File: src/rtl/alct_pkg.sv
// Shared constants for the LCT output-storage path between trigger logic and the TAP.
package alct_pkg;

  localparam int OS_W         = 51;
  localparam int OS_VALID_BIT = 50;
  localparam int OS_OVF_BIT   = 49;
  localparam int OS_DW        = 49;
  localparam int OS_DEPTH     = 16;

  typedef struct packed {
    logic              valid;
    logic              ovf;
    logic [OS_DW-1:0]  payload;
  } os_word_t;

endpackage

File: src/rtl/os_fifo_pulse_sync.sv
// Three-flop synchroniser with rising-edge detect; one clk pulse per din rising edge.
module pulse_sync (
  input  logic clk,
  input  logic hard_rst,
  input  logic din,
  output logic pulse
);

  logic s1, s2, s3;

  always_ff @(posedge clk or negedge hard_rst) begin
    if (!hard_rst) begin
      s1 <= 1'b0;
      s2 <= 1'b0;
      s3 <= 1'b0;
    end else begin
      s1 <= din;
      s2 <= s1;
      s3 <= s2;
    end
  end

  assign pulse = s2 & ~s3;

endmodule

File: src/rtl/os_fifo.sv
// Output-storage FIFO: buffers LCT records in clk and presents them read-ahead to the TAP
// as {valid, ovf, payload}, popping the next record after each synchronised OSread.
module os_fifo
  import alct_pkg::*;
#(
  parameter int DEPTH = OS_DEPTH,
  parameter int DW    = OS_DW
) (
  input  logic                     clk,
  input  logic                     hard_rst,
  input  logic                     clr,
  input  logic                     wr_en,
  input  logic [DW-1:0]            wr_data,
  input  logic                     os_rd,
  output logic [DW+1:0]            os_data,
  output logic [$clog2(DEPTH):0]   count,
  output logic                     full,
  output logic                     empty,
  output logic                     overflow
);

  localparam int AW = $clog2(DEPTH);
  localparam int CW = AW + 1;

  logic [DW-1:0] mem [DEPTH];
  logic [AW-1:0] wr_ptr, rd_ptr;
  logic [CW-1:0] cnt_nxt;
  logic          pop, do_wr, do_rd;

  pulse_sync u_rd_sync (
    .clk      (clk),
    .hard_rst (hard_rst),
    .din      (os_rd),
    .pulse    (pop)
  );

  assign full  = (count == CW'(DEPTH));
  assign empty = (count == '0);

  // full/empty are taken from pre-cycle state, so a pop never frees room for a same-cycle write
  assign do_wr = wr_en & ~full & ~clr;
  assign do_rd = pop & ~empty & ~clr;

  always_comb begin
    cnt_nxt = count;
    if (do_wr && !do_rd)
      cnt_nxt = count + 1'b1;
    else if (!do_wr && do_rd)
      cnt_nxt = count - 1'b1;
  end

  always_ff @(posedge clk) begin
    if (do_wr)
      mem[wr_ptr] <= wr_data;
  end

  always_ff @(posedge clk or negedge hard_rst) begin
    if (!hard_rst) begin
      wr_ptr   <= '0;
      rd_ptr   <= '0;
      count    <= '0;
      overflow <= 1'b0;
      os_data  <= '0;
    end else if (clr) begin
      wr_ptr   <= '0;
      rd_ptr   <= '0;
      count    <= '0;
      overflow <= 1'b0;
    end else begin
      count <= cnt_nxt;
      if (do_wr)
        wr_ptr <= wr_ptr + 1'b1;
      if (do_rd)
        rd_ptr <= rd_ptr + 1'b1;
      if (pop)
        os_data <= empty ? {1'b0, overflow, {DW{1'b0}}}
                         : {1'b1, overflow, mem[rd_ptr]};
      // a drop in the same cycle as a pop must stay visible to software
      if (wr_en && full)
        overflow <= 1'b1;
      else if (pop)
        overflow <= 1'b0;
    end
  end

endmodule

File: config.mk
export PLATFORM = asap7
export DESIGN_NAME = os_fifo
export DESIGN_NICKNAME = d
export VERILOG_FILES = /design/src/rtl/alct_pkg.sv /design/src/rtl/os_fifo_pulse_sync.sv /design/src/rtl/os_fifo.sv
export SDC_FILE = /design/constraint.sdc
export NUM_CORES = 1
export LEC_CHECK = 0
export BUFFER_PORTS_ARGS = -buffer_cell BUFx2_ASAP7_75t_R
export CAP_MARGIN = 40
export CORE_ASPECT_RATIO = 0.7
export CORE_MARGIN = 2.5
export CORE_UTILIZATION = 45
export CORNER = WC
export DETAILED_ROUTE_END_ITERATION = 7
export SETUP_SLACK_MARGIN = 15.0
export SYNTH_ARGS = -nofsm -noshare
export SYNTH_HDL_FRONTEND = slang
export SYNTH_SLANG_ARGS = --single-unit
File: constraint.sdc
# times in ps, capacitances in fF
create_clock -name clk -period 1540 [get_ports clk]
set_input_delay 308 -clock clk [delete_from_list [all_inputs] [get_ports clk]]
set_output_delay 308 -clock clk [all_outputs]
set_load 1 [all_outputs]
==> results of run 1 <==
-- cell usage after synthesis --
| library cell | count |
|---|---|
| AND2x2 | 60 |
| AND3x1 | 13 |
| AND4x1 | 9 |
| AND4x2 | 1 |
| AND5x1 | 1 |
| AND5x2 | 2 |
| AO211x2 | 1 |
| AO21x1 | 494 |
| AO22x1 | 49 |
| AO32x1 | 1 |
| AOI211x1 | 2 |
| AOI21x1 | 3 |
| BUFx12f | 3 |
| BUFx2 | 267 |
| BUFx3 | 90 |
| BUFx4f | 6 |
| BUFx6f | 31 |
| DFFASRHQNx1 | 68 |
| DFFHQNx1 | 784 |
| FAx1 | 1 |
| INVx1 | 466 |
| MAJx2 | 1 |
| NAND2x1 | 694 |
| NOR2x1 | 497 |
| NOR3x1 | 1 |
| OA211x2 | 393 |
| OA21x2 | 16 |
| OA33x2 | 99 |
| OAI21x1 | 286 |
| OR2x2 | 5 |
| OR3x1 | 6 |
| OR4x1 | 1 |
| OR5x1 | 1 |
| TIEHIx1 | 1 |
| XNOR2x2 | 1 |
| XOR2x2 | 1 |
-- registers in the layout, summed over array words and instances (netlist names) --
name	cells
mem	784
os_data	51
count	5
rd_ptr	4
wr_ptr	4
overflow	1
u_rd_sync.s1	1
u_rd_sync.s2	1
u_rd_sync.s3	1
-- cell type report --
type                       count  area, µm²  share of cell area, %
inverter                     466       20.4                   3.52
tap                          273       7.96                   1.37
multi-input combinational   2639        260                   44.9
timing repair buffer         177       14.6                   2.52
clock buffer                  74       18.3                   3.15
clock inverter                 7       1.06                  0.184
sequential                   852        254                   43.9
tie                           68       2.97                  0.513
-- cells by family after synthesis --
logic type,Yosys count
compound gates,1344
xor+xnor,2
fa+ha+maj,2
buf+inv,863
flops,852
other cells,1
simple gates,1291
-- layer usage --
metal	GRT usage (%)	share of wire [%]
M2	21.5	46
M3	15.6	45
M4	1.63	7.1
M5	1.30	2.2
M6	0	0
M7	0	0
-- power by group --
part	switching, mW	total, mW	internal [mW]
sequential	0.0396	0.647	0.605
clock	0.177	0.372	0.194
combinational	0.109	0.266	0.154
-- layout by cell type, fill, tap and decap left out, drive strengths merged, types with 60 or more instances in the layout --
cell type    n
OA33        99
AND2        60
INV        471
NAND2      694
OAI21      286
OA211      393
TIEHI       68
DFFHQN     784
DFFASRHQN   68
AO21       494
BUF        251
NOR2       497
-- final timing paths --
kind / cells after the start / end / startpoint / slack [ps]
max in group asynchronous: 3 / wr_ptr[0] / hard_rst / 1108
min in group asynchronous: 1 / os_data[40] / hard_rst / 179
max: 9 / mem[7][46] / wr_en / 743
min: 1 / u_rd_sync.s2 / u_rd_sync.s1 / 68
max reg2reg: 8 / mem[7][46] / count[1] / 752
min reg2reg: 1 / u_rd_sync.s2 / u_rd_sync.s1 / 68
==> out/metrics.csv, run 1 <==
metric,value,unit
period_needed,797,ps
die_area,1650,µm²
ys_types,36,
wirelength_m2,5320,µm
dp_hpwl,6770,µm
fin_crit_sh,51.7,%
htreeDepth,2,
avgSynthCellArea,0.131,µm²
m3_length,5210,µm
clockRootBuffer,BUFx8,
worst_pin_slew,299,ps
ys_warn_count,1,
globalplace.congestion,0.537,
hold-worst-slack,68.0,ps
antenna-diode-count,0,
grt_max_degree,104,
ctsHoldBuffers,0,
numCtsBuffers,46,
syn2layout_area_growth,2.03,%
post_drt_wl_per_cell,2.55,µm
route.m4.wl,820,µm
buffer_ports.inserted,112,
synthSimpleGateAreaFrac,20.0,%
cts-resized-gates,0,
setup.worst_path.start_class,input pin,
drc,0,
arrival,908,ps
track_usage,8.22,%
skew,19.7,ps
slew-limit-headroom,6.59,%
drt_pass1_iterations,4,
p_leak,6700,nW
netlist_area,568,µm²
clock_latency,151,ps
ant_nets,0,
grt_pass1_wl,17500,µm
netlist.area_leader.share,40.2,%
cts_tree,built,
rows,109,
viasPerCell,7.81,
nFillCells,6291,
fp.dieW,47.5,µm
path_class,input pin to flip-flop,
peakVddDrop,1060,µV
yosysTopAreaCell,DFFHQNx1,
cp_top_family,buffers and inverters,
slowest_delay,133,ps
synth.area.top_cells,"DFFHQNx1 40%, NAND2x1 11%, OA211x2 8.1%",
placed_area,561,µm²
required,1651,ps
grt_setup_unrepaired,false,
grt_pass1_vias,30463,
outcome,completed,
worstSetupEndpointType,flip-flop,
synth-compound-area-share,25.7,%
nets,4305,
power_density,2220,nW/µm²
max_clock_freq,1.26,GHz
ios,113,
finalMaxSlewViolations,0,
final_cell_area,580,µm²
synthCells,4355,
die_h,34.7,µm
synth_comb_area_leader,compound AO/OA/AOI/OAI gates,
place_ws,608,ps
tns,0,ps
power,1.28,mW
gr-total-overflow,0,
synthAdderAreaFrac,0.0590,%
synth_xor_xnor_area_share,0.0564,%
finalSetupViolCount,0,
path_buf_inv,5,
worst_path_max_delay_cell,BUFx5,
path_max_fanout,52,
clk_pin_slew,25,ps
crit_chain,BUFx2 -> INVx1 -> AOI211x1 -> BUFx2 -> AND3x1 -> BUFx5 -> BUFx5 -> NAND2x1 -> OAI21x1,
layout_setup_ws,743,ps
drt_iter0_drc,944,
post-route-util,46.5,%
ys_seq_area_share,44.8,%
core_area,1250,µm²
final_layout_size_suffix_gt1_share,19.6,%
cts.sinks,852,
vias,35566,
routed_wl,11600,µm
dp_cells,4475,
hp-class,flip-flop to flip-flop,
initial_core_util,45.6,%
cap_violations,0,
cts_setup_buffers,0,
final_hold_viol_count,0,
clock_path_buffers,3,
stdcell_count,4556,
ys_seq_elements,852,
Note: power is estimated with default switching activity, not from simulation.
==> run 2: changes to the inputs <==
- ABC_AREA: unset -> 1
- PLACE_DENSITY: unset -> 0.65
- clock period: 1540 -> 730 ps (I/O delays scaled with it)
==> run 2 against run 1 <==
Wire length is 9.5% higher; non-clock buffer count is 51 higher; synthesized cell count is 4.7% lower; synthesized area is 3.4% lower; final area is 2.5% lower; global-route usage is 0.89 points higher; combinational power grew to 2.8 times the previous value; utilization is 0.48 points higher; critical path type is now flip-flop to flip-flop; die area is 3.0% lower; largest power group unchanged.
==> out/metrics.csv, run 2 <==
metric,value,unit
final_common_cell,AO21x1,
ys_types,34,
path_max_fanout,24,
syn2layout_area_growth,2.99,%
ys_seq_elements,852,
initial_core_util,45.6,%
numCtsBuffers,46,
peakVddDrop,2100,µV
slew-limit-headroom,13.3,%
cap_violations,0,
r2r-start,count[1],
viasPerCell,8.24,
dp_hpwl,7740,µm
avgSynthCellArea,0.132,µm²
hp-class,input pin to flip-flop,
internal_power,2.22,mW
max_clock_freq,1.61,GHz
nets,4166,
yosysMostFrequentCell,AO21x1,
seqPwrFrac,50.0,%
p_leak,6800,nW
nFillCells,6082,
timing.rr.end,mem[15][25],
ctsHoldBuffers,1,
gr-total-overflow,0,
post_drt_wl_per_cell,2.88,µm
rows,107,
power,3.09,mW
arrival,752,ps
fp.dieW,46.8,µm
final_layout_size_suffix_gt1_share,8.80,%
startpoint,count[1],
setup.worst_path.start_class,flip-flop,
ios,113,
worstSetupEndpointType,flip-flop,
grt_max_degree,83,
drc,0,
ant_nets,0,
route.m4.wl,1340,µm
netlist_area,549,µm²
cts.sinks,852,
cts-resized-gates,0,
vias,36383,
wirelength_m2,5550,µm
drt_iter0_drc,763,
grt_pass1_vias,31300,
skew,15.8,ps
synth_common_cells,"1682 x AO21x1, 792 x NOR2x1, 784 x DFFHQNx1",
top_register,mem,
outcome,completed,
clock_latency,149,ps
grt_setup_unrepaired,false,
clkPwrFrac,25.7,%
clockRootBuffer,BUFx8,
synth-async-reset-ratio,7.98,%
fin_crit_sh,84.9,%
globalplace.congestion,0.549,
switchingPower,0.869,mW
tns,0,ps
critPathCapture,mem[15][25],
buffer_ports.inserted,112,
largest_register_ffs,784,
die_area,1600,µm²
die_h,34.2,µm
drt_pass1_iterations,6,
biggestRegsByFlops,"mem: 784 flops, os_data: 51 flops, count: 5 flops",
routed_wl,12700,µm
netlist.area_leader.share,41.6,%
required,862,ps
cts_setup_buffers,0,
ys_seq_area_share,46.3,%
m3_length,5570,µm
clock_path_buffers,3,
antenna-diode-count,0,
synth.area.top_cells,"DFFHQNx1 42%, AO21x1 27%, NOR2x1 13%",
finalSetupViolCount,0,
grt_pass1_wl,18800,µm
synthCells,4152,
htreeDepth,2,
core_area,1200,µm²
yosysTopAreaCell,DFFHQNx1,
period_needed,620,ps
power_density,5470,nW/µm²
synth_ff_type,DFFHQNx1,
finalMaxSlewViolations,0,
track_usage,9.10,%
p_sw_share,28.1,%
hold-worst-slack,28.3,ps
ys_warn_count,1,
r2r_slack,110,ps
layout_common_cells,"1682 x AO21x1, 792 x NOR2x1, 784 x DFFHQNx1",
post-route-util,47.0,%
final_hold_viol_count,0,
topRoutingLayerUsed,M5,
worst_pin_slew,278,ps
cts_tree,built,
combPwrFrac,24.2,%
path_class,flip-flop to flip-flop,
clk_pin_slew,26,ps
reg2regPathDepth,9,
[run 2: kinds of logic after synthesis]
kind of cell / count (synthesis) / share of synthesized area [%]
other: 1 / 0.00796
adder cells (fa/ha/maj): 1 / 0.0372
AND/OR/NAND/NOR: 907 / 14.7
XOR/XNOR: 5 / 0.146
flip-flops: 852 / 46.3
buffers and inverters: 460 / 6.81
AO/OA/AOI/OAI: 1926 / 32.0
[run 2: area by class of cell]
class | instances | area (µm²) | share of cell area, %
Tap cell | 268 | 7.81 | 1.38
Clock inverter | 7 | 0.729 | 0.129
Multi-Input combinational cell | 2839 | 257 | 45.5
Tie cell | 68 | 2.97 | 0.526
Inverter | 76 | 3.65 | 0.644
Timing Repair Buffer | 228 | 20.1 | 3.55
Sequential cell | 852 | 254 | 45.0
Clock buffer | 77 | 18.7 | 3.30
[run 2: worst max-delay path: stages (launching register included)]
cell	delay (ps)
DFFASRHQNx1	133
NAND2x1	37
NOR2x1	24
AOI21x1	45
INVx2	25
OR3x1	97
NOR2x2	59
BUFx3	89
NOR2x1	36
AO21x1	38
[run 2: layer usage]
layer	global-route usage [%]	vias to the layer above
M1	-	13867
M6	0	0
M4	2.51	199
M3	16.7	1911
M7	0	-
M2	23.9	20406
M5	1.32	0
[run 2: worst min path at each step]
stage	end	from	cells past startpoint	slack (ps)
floorplan	u_rd_sync.s2	u_rd_sync.s1	1	67
global placement	u_rd_sync.s2	u_rd_sync.s1	1	68
detailed placement	u_rd_sync.s2	u_rd_sync.s1	1	69
CTS	u_rd_sync.s1	os_rd	2	22
global route	u_rd_sync.s1	os_rd	2	19
finish	u_rd_sync.s1	os_rd	2	28
[run 2: stage by stage]
step	std cells	cell area [µm²]	setup WS, ps
3_3_place_gp	4330	546	92.4
2_1_floorplan	4219	552	170
3_5_place_dp	4330	546	84.4
4_1_cts	4415	566	120
5_1_grt	4415	566	93.2
6_report	4415	566	110
[run 2: power by group through the flow]
stage	combinational (mW)	clock [mW]	sequential, mW
5_1_grt	0.794	0.830	1.56
6_report	0.750	0.795	1.55
3_3_place_gp	0.746	0	1.58
2_1_floorplan	0.643	0	1.56
4_1_cts	0.755	0.800	1.55
3_5_place_dp	0.751	0	1.58
